==> config.mk <==
export PLATFORM = ihp-sg13g2
export DESIGN_NAME = encode18_5_beta
export DESIGN_NICKNAME = d
export VERILOG_FILES = /design/src/rtl/dac_beta_pkg.sv /design/src/rtl/encode18_5_beta_therm_bubble_chk.sv /design/src/rtl/encode18_5_beta.sv
export SDC_FILE = /design/constraint.sdc
export NUM_CORES = 1
export LEC_CHECK = 0
export BUFFER_PORTS_ARGS = -buffer_cell sg13g2_buf_2
export CAP_MARGIN = 10
export CORE_AREA = 20 20 85 88
export DETAILED_ROUTE_END_ITERATION = 8
export DIE_AREA = 0 0 105 108
export PLACE_DENSITY = 0.84
export SLEW_MARGIN = 15
export SYNTH_ARGS = -nofsm -noshare
export SYNTH_HDL_FRONTEND = slang
export SYNTH_HIERARCHICAL = 1
export SYNTH_SLANG_ARGS = --single-unit
==> constraint.sdc <==
create_clock -name clk -period 3.6 [get_ports clk]
set_clock_uncertainty 0.15 [all_clocks]
set_input_delay 0.72 -clock clk [delete_from_list [all_inputs] [get_ports clk]]
set_output_delay 0.72 -clock clk [all_outputs]
set_load 0.01 [all_outputs]
==> src/rtl/dac_beta_pkg.sv <==
// Shared Beta-array definitions used by the 5->18 decoder and the 18->5 encoder.
package dac_beta_pkg;

  localparam int N_ELEM_BETA = 18;
  localparam int W_BETA      = 5;
  localparam int BETA_MAX    = 18;

  typedef logic [N_ELEM_BETA-1:0] therm18_t;
  typedef logic [W_BETA-1:0]      beta_code_t;

endpackage

==> src/rtl/encode18_5_beta_therm_bubble_chk.sv <==
// Combinational thermometer legality check.
// A word is legal when it has the form (1<<k)-1, which is the same as
// "adding one clears every set bit": (t & (t+1)) == 0. The 18-bit wrap
// of all-ones + 1 = 0 makes the full-scale word legal as well.
// msb_idx is one-based: position of the highest set bit + 1, or 0 for an all-zero word.
module therm_bubble_chk
  import dac_beta_pkg::*;
#(
  parameter int N = N_ELEM_BETA,
  parameter int W = W_BETA
) (
  input  logic [N-1:0] therm,
  output logic         legal,
  output logic [W-1:0] msb_idx
);

  logic [N-1:0] plus_one;

  assign plus_one = therm + N'(1);
  assign legal    = ((therm & plus_one) == '0);

  // Priority scan: later (higher) set bits overwrite earlier ones.
  always_comb begin
    msb_idx = '0;
    for (int i = 0; i < N; i++) begin
      if (therm[i]) msb_idx = W'(i + 1);
    end
  end

endmodule

==> src/rtl/encode18_5_beta.sv <==
// Thermometer-to-binary encoder for the 18-element Beta array.
// Optional feature macro: BUBBLE_CORR_EN (3-tap majority bubble correction).
//
// Handshake: a transfer happens on a port in any cycle where valid && ready
// are both high. S2 loads when it is empty or its word is being consumed;
// S1 loads when S2 loads or S1 is empty. in_ready is combinational from
// out_ready (no skid buffer). A stalled output holds code_out/bubble_err.
module encode18_5_beta
  import dac_beta_pkg::*;
#(
  parameter int N_ELEM    = N_ELEM_BETA,
  parameter int W_OUT     = W_BETA,
  parameter int ERR_CNT_W = 8
) (
  input  logic                 clk,
  input  logic                 rst,
  input  logic [N_ELEM-1:0]    therm_in,
  input  logic                 in_valid,
  output logic                 in_ready,
  output logic [W_OUT-1:0]     code_out,
  output logic                 out_valid,
  input  logic                 out_ready,
  output logic                 bubble_err,
  output logic [ERR_CNT_W-1:0] err_count,
  input  logic                 err_clr
);

  localparam logic [ERR_CNT_W-1:0] ERR_MAX = '1;

  logic             s1_valid;
  logic             s1_bubble;
  logic             s1_load;
  logic             s2_load;
  logic             accept;
  logic             chk_legal;
  logic [W_OUT-1:0] chk_msb;
  logic [W_OUT-1:0] enc_code;

  therm_bubble_chk #(
    .N (N_ELEM),
    .W (W_OUT)
  ) u_chk (
    .therm   (therm_in),
    .legal   (chk_legal),
    .msb_idx (chk_msb)
  );

  assign s2_load  = !out_valid || out_ready;
  assign s1_load  = !s1_valid || s2_load;
  assign in_ready = s1_load;
  assign accept   = in_valid && in_ready;

`ifdef BUBBLE_CORR_EN
  // S1 keeps the raw word; the majority filter runs between S1 and S2.
  logic [N_ELEM-1:0] s1_therm;
  logic [N_ELEM+1:0] ext;
  logic [W_OUT-1:0]  pop;
  logic              maj;

  // S1 payload register.
  always_ff @(posedge clk or posedge rst) begin
    if (rst)                  s1_therm <= '0;
    else if (s1_load && accept) s1_therm <= therm_in;
  end

  // Majority filter with the lower boundary tied on and the upper tied off,
  // then population count clamped to full scale.
  always_comb begin
    ext = {1'b0, s1_therm, 1'b1};
    pop = '0;
    maj = 1'b0;
    for (int i = 0; i < N_ELEM; i++) begin
      maj = (ext[i] & ext[i+1]) | (ext[i] & ext[i+2]) | (ext[i+1] & ext[i+2]);
      pop = pop + W_OUT'(maj);
    end
    enc_code = (pop > W_OUT'(N_ELEM)) ? W_OUT'(N_ELEM) : pop;
  end
`else
  // Without correction only the highest set bit matters, so S1 keeps that.
  logic [W_OUT-1:0] s1_msb;

  // S1 payload register.
  always_ff @(posedge clk or posedge rst) begin
    if (rst)                  s1_msb <= '0;
    else if (s1_load && accept) s1_msb <= chk_msb;
  end

  // Highest-set-bit encoding, already one-based from the checker.
  always_comb begin
    enc_code = s1_msb;
  end
`endif

  // S1 valid and raw bubble flag.
  always_ff @(posedge clk or posedge rst) begin
    if (rst) begin
      s1_valid  <= 1'b0;
      s1_bubble <= 1'b0;
    end else if (s1_load) begin
      s1_valid <= in_valid;
      if (accept) s1_bubble <= !chk_legal;
    end
  end

  // S2 output register; holds while the consumer stalls.
  always_ff @(posedge clk or posedge rst) begin
    if (rst) begin
      out_valid  <= 1'b0;
      code_out   <= '0;
      bubble_err <= 1'b0;
    end else if (s2_load) begin
      out_valid <= s1_valid;
      if (s1_valid) begin
        code_out   <= enc_code;
        bubble_err <= s1_bubble;
      end
    end
  end

  // Saturating bubble counter; clear takes effect before the same-cycle count.
  always_ff @(posedge clk or posedge rst) begin
    if (rst) begin
      err_count <= '0;
    end else if (err_clr) begin
      err_count <= (accept && !chk_legal) ? ERR_CNT_W'(1) : '0;
    end else if (accept && !chk_legal && (err_count != ERR_MAX)) begin
      err_count <= err_count + 1'b1;
    end
  end

endmodule

==> results of run 1 <==
## power groups by stage
stage / clock (uW) / combinational [uW] / sequential (uW)
final: 80.7 / 71.6 / 365
after global routing: 88.7 / 78.5 / 367
after CTS: 80.5 / 72.0 / 365
after detailed placement: 0 / 71.4 / 371
after global placement: 0 / 69.5 / 369
after floorplan: 0 / 35.2 / 371
## flip-flops by register name, indices dropped and copies added (netlist names)
register,count
enc_code,5
err_count,8
code_out,5
out_valid,1
s1_bubble,1
bubble_err,1
s1_valid,1
## metrics by stage
| step | area, um2 | hold slack [ns] | util [%] |
|---|---|---|---|
| finish | 2650 | 0.167 | 63.7 |
| global route | 2650 | 0.181 | 63.7 |
| floorplan | 2270 | 0.123 | - |
| CTS | 2650 | 0.163 | 63.7 |
| detailed placement | 2600 | 0.145 | 62.4 |
| global placement | 2600 | 0.131 | 62.4 |
## layout make-up
class,count,area (um2),area share [%]
inverter,6,32.7,1.23
sequential,22,1080,40.6
multi-input combinational,104,1120,42.2
clock inverter,2,10.9,0.410
clock buffer,5,45.4,1.71
timing repair buffer,41,367,13.8
## cell usage after synthesis, types with 2 or more instances
cell type / number / area [um2]
nand2_1: 5 / 36.3
and2_1: 4 / 36.3
nand3_1: 5 / 45.4
and3_1: 3 / 38.1
nor2b_1: 3 / 27.2
nand4_1: 2 / 21.8
and4_1: 7 / 102
or2_1: 2 / 18.1
nor4_1: 4 / 43.5
nand3b_1: 2 / 25.4
nor3_1: 7 / 63.5
mux2_1: 11 / 200
dfrbpq_1: 22 / 1080
inv_1: 6 / 32.7
nand2b_1: 8 / 72.6
o21ai_1: 8 / 72.6
a21oi_1: 16 / 145
nor2_1: 9 / 65.3
## worst max-delay path by stage
stage / from / to / slack (ns) / depth (start not counted)
detailed placement: out_ready / in_ready / 1.51 / 3
global route: out_ready / in_ready / 1.45 / 3
global placement: out_ready / in_ready / 1.55 / 3
floorplan: therm_in[10] / err_count[6] / 1.78 / 9
finish: out_ready / in_ready / 1.47 / 3
CTS: out_ready / in_ready / 1.47 / 3
## per-layer routing
metal | share of wire, % | routed length, um | vias up
Metal2 | 51 | 2380 | 555
Metal1 | - | - | 594
Metal5 | 0 | 0 | -
Metal3 | 47 | 2190 | 14
Metal4 | 1.3 | 61 | 0
## cells by family (layout without fill, tap and decap cells)
logic type	Yosys count	count (layout)	synth area share (%)
simple gates	66	66	29.2
buf+inv	8	54	3.12
flops	22	22	47.5
compound gates	27	27	11.4
mux	11	11	8.79
==> metrics.txt, run 1 <==
max-fanout violation count=0; total power=between 500 and 600 uW; Final TNS setup=0 ns; non-filler cells, final=180; clock power share=between 10% and 20%; IR drop worst, VDD=between 1 and 1.5 mV; required time of the worst setup path=between 2 and 3 ns; Power Internal=~420 uW; first-pass GRT wire length=about 7100 um; initial antenna violation count=0; crit path capture type=output port; status=finished clean; Pwr Density=between 150 and 200 nW/um2; routing usage on Metal3=between 8 and 9%; number of distinct library cells after synthesis=28; unrepaired setup endpoints after global routing=no; die area=11,300 um2; Yosys reg bits=22; most frequent cells in the layout=43 x buf_2, 22 x dfrbpq_1, 16 x a21oi_1, 11 x mux2_1, 9 x nor2_1; dpl hpwl=between 3000 and 4000 um; # setup viols final=0; total gr overflow=0; MaxCap Viol Count=0; Critical Path Slowest Stage Cell=nand3b_1; Final Hold Fails=0; Cell Chain, Critical Path=buf_2, nand3b_1, buf_2; share of cells above drive strength 1=roughly 27%; sw frac=a little under a fifth; Worst R2R Setup Slack=~2.4 ns; Hold Crit Endpoint=out_valid; syn_nets=around 160; tap cells=0; Reg clk slew, reported paths=0.06 ns; Mean Syn Cell Area=16.9 um2; CP Max Fanout=8; crit-path most repeated cell=buf_2; Port Buf Inserts=38; most common cell after layout, fill and taps aside=buf_2; Leakage=about 0.11 uW; vias in the first global route=between 1,000 and 1,500; most used routing layer=Metal2; htree depth=2; post-cts sizing count=0; worst-case reg-to-reg path depth=4; diode count=0; Post-Place Worst Slack=around 1.5 ns; core area=~4200 um2; DRC viols=0; overall die height=~110 um; hold_sp=s1_valid; Primary FF master, synth=dfrbpq_1; Pins Over Slew Limit=0; I/O pin cnt=39; CTS sink cnt=22; GR Layer Usage Metal2=roughly 14%; placed cell count=around 170; part of the power in combinational logic=around 14%; Row Count=17; Post CTS Setup Buffer Count=0; fin crit share=around 60%; GPL Wtd Cong=around 0.57; fin crit period=about 2.1 ns; FMAX=between 400 and 500 MHz; reg-to-reg startpoint=out_valid; drt pass-1 iters=4; worst-margin pin slew=approximately 0.33 ns; critical path class=input port to output port; Routed Wire Length=approximately 4600 um; Setup WS post-layout=1.47 ns; Startpoint Class=input port; hold depth=1; Die X=about 110 um; Switch Pwr=just under 100 uW; Post-Syn Area=about 2300 um2; worst path bufs/invs=2; CTS Root Cell=buf_2; kind of cell adding the most delay to the critical path=simple AND/OR/NAND/NOR gates; 1st-iter DRT viols=approximately 50; Antenna Nets Post-Route=0; Seq pwr share=~71%; R2R Path End=err_count[3]; Max-slew headroom=around 87%; via count=approximately 1,200; crit path DAT=between 1 and 1.5 ns; fill cell count=200; largest net degree at the start of global routing=9; initial core utilization=between 50% and 60%; Via density=between 6 and 7; Crit path largest cell delay=approximately 0.3 ns; synth warn=4; Post-CTS Hold Buffers=0; P&R area growth vs syn=16.9%; Seq/Total Area, Yosys=between 40% and 50%; CTS buffer count=5; Total GRT Usage=between 5 and 6%; wire per inst=25.7 um; clock latency on the worst-skew pair=0.19 ns; Metal4 Track Usage GR=0%; Worst Hold Class=flip-flop to flip-flop; Bufs on Longest Clock Path=2; Syn Inst Count=approximately 130; CTS tree=done; Final nets=a little over 200
Note: power is estimated with default switching activity, not from simulation.
==> inputs of run 2 (changes only) <==
Settings changed: ABC_AREA set to 1, CORE_AREA 20 20 85 88 to 20 20 89 92, DIE_AREA 0 0 105 108 to 0 0 109 112, PLACE_DENSITY 0.84 to 0.78.
Clock period 3.6 ns to 2.1 ns, I/O delays scaled along.
==> metrics.txt, run 2 <==
unrepaired setup endpoints after global routing=no; Worst Hold Class=flip-flop to flip-flop; Syn Inst Count=between 150 and 200; total gr overflow=0; # setup viols final=0; Port Buf Inserts=38; routed wl Metal3=1950 um; CTS buffer count=5; CTS tree=done; Seq/Total Area, Yosys=between 40% and 50%; max-fanout violation count=0; Mean Syn Cell Area=approximately 15 um2; Via density=between 5 and 6; Max-slew headroom=roughly nine tenths; DRC viols=0; die area=approximately 12,000 um2; largest register by flop count=err_count; Post-CTS Hold Buffers=0; Largest register FFs=8; synth warn=4; Startpoint Class=input port; wire per inst=slightly above 20 um; multi-input logic area=about 1200 um2; Primary FF master, synth=dfrbpq_1; post-synth top area share=between 40% and 50%; Post-synth top cells=28 x nand2_1, 22 x dfrbpq_1, 16 x inv_1, 16 x nand2_2, 12 x nor2_1; Leakage=between 0.1 and 0.15 uW; P&R area growth vs syn=18.1%; share of cells above drive strength 1=around a third; Metal2 WL=between 2000 and 2500 um; Die X=between 100 and 150 um; tap cells=0; Pwr Density=about 340 nW/um2; Antenna Nets Post-Route=0; IR drop worst, VDD=around 1.5 mV; worst-margin pin slew=roughly 0.25 ns; post-cts sizing count=0; vias in the first global route=1,239; drt pass-1 iters=4; CTS Root Cell=buf_2; 1st-iter DRT viols=71; CP Max Fanout=8; core area=between 4000 and 5000 um2; Bufs on Longest Clock Path=2; dpl hpwl=3660 um; most frequent cells in the layout=43 x buf_2, 28 x nand2_1, 22 x dfrbpq_1, 18 x inv_1, 16 x nand2_2; most common cell after layout, fill and taps aside=buf_2; Total GRT Usage=5.19%; Final Hold Fails=0; crit path capture type=flip-flop; Final TNS setup=0 ns; most numerous cell in the Yosys netlist=nand2_1; Post-Syn Area=about 2400 um2; cell taking the most area after synthesis=dfrbpq_1; Routed Wire Length=around 4400 um; initial core utilization=between 50% and 60%; crit path DAT=1.40 ns; fin crit period=1.46 ns; largest net degree at the start of global routing=9; Yosys reg bits=22; number of distinct library cells after synthesis=24; overall die height=between 100 and 150 um; fin util=about three fifths; CTS sink cnt=22; fin crit share=a little over two thirds; status=finished clean; critical path class=input port to flip-flop; initial antenna violation count=0; syn_nets=187; Final nets=around 240; Row Count=18; fill cell count=255; first-pass GRT wire length=7160 um; Pins Over Slew Limit=0; clock latency on the worst-skew pair=about 0.2 ns; routed length on Metal4=91 um; FF/Latch Area=roughly 1100 um2; MaxCap Viol Count=0; Post CTS Setup Buffer Count=0; most area-consuming cells after synthesis=dfrbpq_1 45%, nand2_1 8.4%, nand2_2 7.2%, mux2_1 6.8%, a21oi_1 3.8%; GPL Wtd Cong=between 0.5 and 0.6; via count=1,180; diode count=0; htree depth=2; Reg clk slew, reported paths=around 0.060 ns; required time of the worst setup path=between 2 and 2.5 ns; I/O pin cnt=39; FMAX=just under 700 MHz
[run 2: cell count changes after synthesis, moves of 3 or more]
cell / previous run / this run
nor2_2: 1 / 4
nor4_1: 4 / 0
nand2_1: 5 / 28
a21oi_1: 16 / 10
and3_1: 3 / 0
and2_1: 4 / 1
nor2_1: 9 / 12
nand2_2: 1 / 16
nand2b_1: 8 / 0
nand3_1: 5 / 10
and4_1: 7 / 0
inv_1: 6 / 16
inv_4: 0 / 4
[run 2: power by group]
part / internal [uW] / switching [uW]
logic: 84.4 / 86.8
registers: 637 / 25.3
clock network: 50.5 / 87.5
[run 2: cell type report]
cell class                      count  area share [%]
Inverter                           21            4.84
Clock inverter                      2           0.382
Multi-Input combinational cell    120            41.7
Timing Repair Buffer               44            13.6
Clock buffer                        5            1.59
Sequential cell                    22            37.8
[run 2: final timing paths]
path / endpoint / slack [ns] / from / depth (start not counted)
max: err_count[5] / 0.64 / therm_in[12] / 11
min: code_out[4] / 0.15 / code_out[4] / 2
max reg2reg: err_count[5] / 0.76 / err_count[0] / 7
min reg2reg: code_out[4] / 0.15 / code_out[4] / 2
max in group asynchronous: enc_code[3] / 1.01 / rst / 4
min in group asynchronous: bubble_err / 0.35 / rst / 2
[run 2: cells by family (layout without fill, tap and decap cells)]
kind of cell	count (synthesis)	after routing	synth area share, %
simple gates	87	87	32.8
compound gates	24	24	9.70
flops	22	22	44.7
buf+inv	22	72	6.02
mux	9	9	6.77
[run 2: critical path, cell delays in order]
cell and delay (ns):
buf_2 0.08, nor2b_1 0.08, a21oi_1 0.08, nand4_1 0.12, nand2b_2 0.13, nor4_2 0.10
nor2_2 0.09, nand2_2 0.09, nand2_2 0.12, nand2_1 0.06, nand2_1 0.05
[run 2: metrics by stage]
stage	cell area [um2]	total power (uW)	cells	hold WS, ns	setup slack (ns)
3_3_place_gp	2790	840	207	0.132	0.451
6_report	2850	971	214	0.152	0.636
4_1_cts	2850	977	214	0.154	0.634
5_1_grt	2850	1010	214	0.185	0.537
2_1_floorplan	2410	764	164	0.122	0.651
3_5_place_dp	2790	845	207	0.136	0.430
[run 2: metal layers]
layer | share of wire [%] | GRT usage [%]
Metal2 | 54 | 13.1
Metal5 | 0 | 0
Metal4 | 2.1 | 0
Metal3 | 44 | 8.34
==> inputs of run 3 (changes only) <==
Clock period 2.1 ns to 1.4 ns, I/O delays scaled along.
==> metrics.txt, run 3 (synthesis results as in run 2) <==
# setup viols final=0; MaxCap Viol Count=0; sw frac=between 20% and 30%; Routed Wire Length=~5000 um; Port Buf Inserts=38; Switch Pwr=309 uW; via count=approximately 1,300; fill cell count=roughly 250; Worst R2R Setup Slack=around 0.15 ns; overall die height=approximately 110 um; Critical Path Slowest Stage Cell=nor2b_2; Worst Hold Class=input port to flip-flop; placed cell area=about 3000 um2; Seq pwr share=between 60% and 70%; Hold Crit Endpoint=s1_valid; CTS sink cnt=22; hold_sp=in_valid; Total GRT Usage=between 5 and 6%; Pins Over Slew Limit=0; DRC viols=0; crit path DAT=~1.2 ns; die area=between 10,000 and 15,000 um2; max-fanout violation count=0; I/O pin cnt=39; Antenna Nets Post-Route=0; vias in the first global route=~1,300; CTS tree=done; clock latency on the worst-skew pair=about 0.20 ns; P&R area growth vs syn=26.3%; CTS buffer count=5; htree depth=2; Die X=about 110 um; wire per inst=20.4 um; most common cell after layout, fill and taps aside=buf_2; Final Hold Fails=0; crit path capture type=flip-flop; non-filler cells, final=240; Via density=roughly 5.4; critical path class=input port to flip-flop; IR drop worst, VDD=approximately 1.8 mV; hold depth=3; initial antenna violation count=0; core area=between 4000 and 5000 um2; worst-case reg-to-reg path depth=7; first-pass GRT wire length=roughly 8100 um; Largest register FFs=8; largest net degree at the start of global routing=9; Post-CTS Hold Buffers=0; Power Internal=roughly 1200 uW; worst-margin pin slew=0.259 ns; part of the power in combinational logic=about 19%; reg-to-reg startpoint=err_count[2]; initial core utilization=51.6%; tap cells=0; design area=3040 um2; 1st-iter DRT viols=78; clock power share=around 14%; CTS Root Cell=buf_2; fin crit period=between 1 and 1.5 ns; Final TNS setup=0 ns; Pwr Density=487 nW/um2; fin crit share=between 90% and 100%; GPL Wtd Cong=~0.54; drt pass-1 iters=4; R2R Path End=err_count[3]; Reg clk slew, reported paths=0.06 ns; fin util=about two thirds; post-cts sizing count=0; placed cell count=roughly 230; Crit path largest cell delay=around 0.13 ns; Leakage=between 0.1 and 0.15 uW; Bufs on Longest Clock Path=2; Post CTS Setup Buffer Count=0; FMAX=between 700 and 800 MHz; dpl hpwl=4140 um; unrepaired setup endpoints after global routing=no; Cell Chain, Critical Path=buf_2, nor2_2, nor2b_2, inv_1, a22oi_1, nand2b_2, nor4_2, nor2_2, nand2_2, nand2_2, nand2_1, nand2_1; kind of cell adding the most delay to the critical path=simple AND/OR/NAND/NOR gates; status=finished clean; CP Max Fanout=7; Max-slew headroom=about nine tenths; total gr overflow=0; diode count=0; Startpoint Class=input port; Row Count=18; worst path bufs/invs=2; most frequent cells in the layout=47 x buf_2, 28 x nand2_1, 28 x buf_1, 22 x dfrbpq_1, 18 x inv_1; largest register by flop count=err_count; Final nets=263; share of cells above drive strength 1=roughly 33%; required time of the worst setup path=approximately 1.3 ns
## run 3: changes by cell type in the layout (fill, tap and decap cells not counted)
cell / change
buf_2: +4
buf_1: +22
## run 3: worst max-delay path by stage
stage	slack, ns	cells after the start	endpoint	startpoint
2_1_floorplan	0.09	11	err_count[0]	therm_in[7]
3_5_place_dp	-0.11	12	err_count[4]	therm_in[7]
6_report	0.09	12	err_count[3]	therm_in[7]
5_1_grt	0.02	12	err_count[2]	therm_in[7]
3_3_place_gp	-0.04	12	err_count[6]	therm_in[7]
4_1_cts	0.11	12	err_count[3]	therm_in[7]
## run 3: power groups by stage
stage	registers [uW]	logic, uW	clock network (uW)
2_1_floorplan	1010	132	0
6_report	989	287	207
3_3_place_gp	998	281	0
3_5_place_dp	1000	289	0
5_1_grt	994	314	235
4_1_cts	989	291	213
## run 3: final cells by class
cell class                      count  area, um2  area share, %
Clock inverter                      2       10.9          0.358
Timing Repair Buffer               70        584           19.2
Sequential cell                    22       1080           35.4
Clock buffer                        5       45.4           1.49
Inverter                           21        138           4.53
Multi-Input combinational cell    120       1190           39.0
## run 3: through the flow
step	hold WS [ns]	total power (uW)	setup slack (ns)
floorplan	0.122	1150	0.0910
global placement	0.133	1280	-0.0384
detailed placement	0.154	1290	-0.105
CTS	0.111	1490	0.111
global route	0.123	1540	0.0155
finish	0.116	1480	0.0943
## run 3: worst register-to-register path: cells and delay by family (launching register included)
kind / cells / stage delay (ns)
DFF: 1 / 0.22
and+or+nand+nor: 7 / 0.77
## run 3: layer usage
layer,GRT usage [%],wire [um]
Metal2,15.9,2750
Metal3,8.71,2000
Metal4,0.407,155
Metal5,0,0
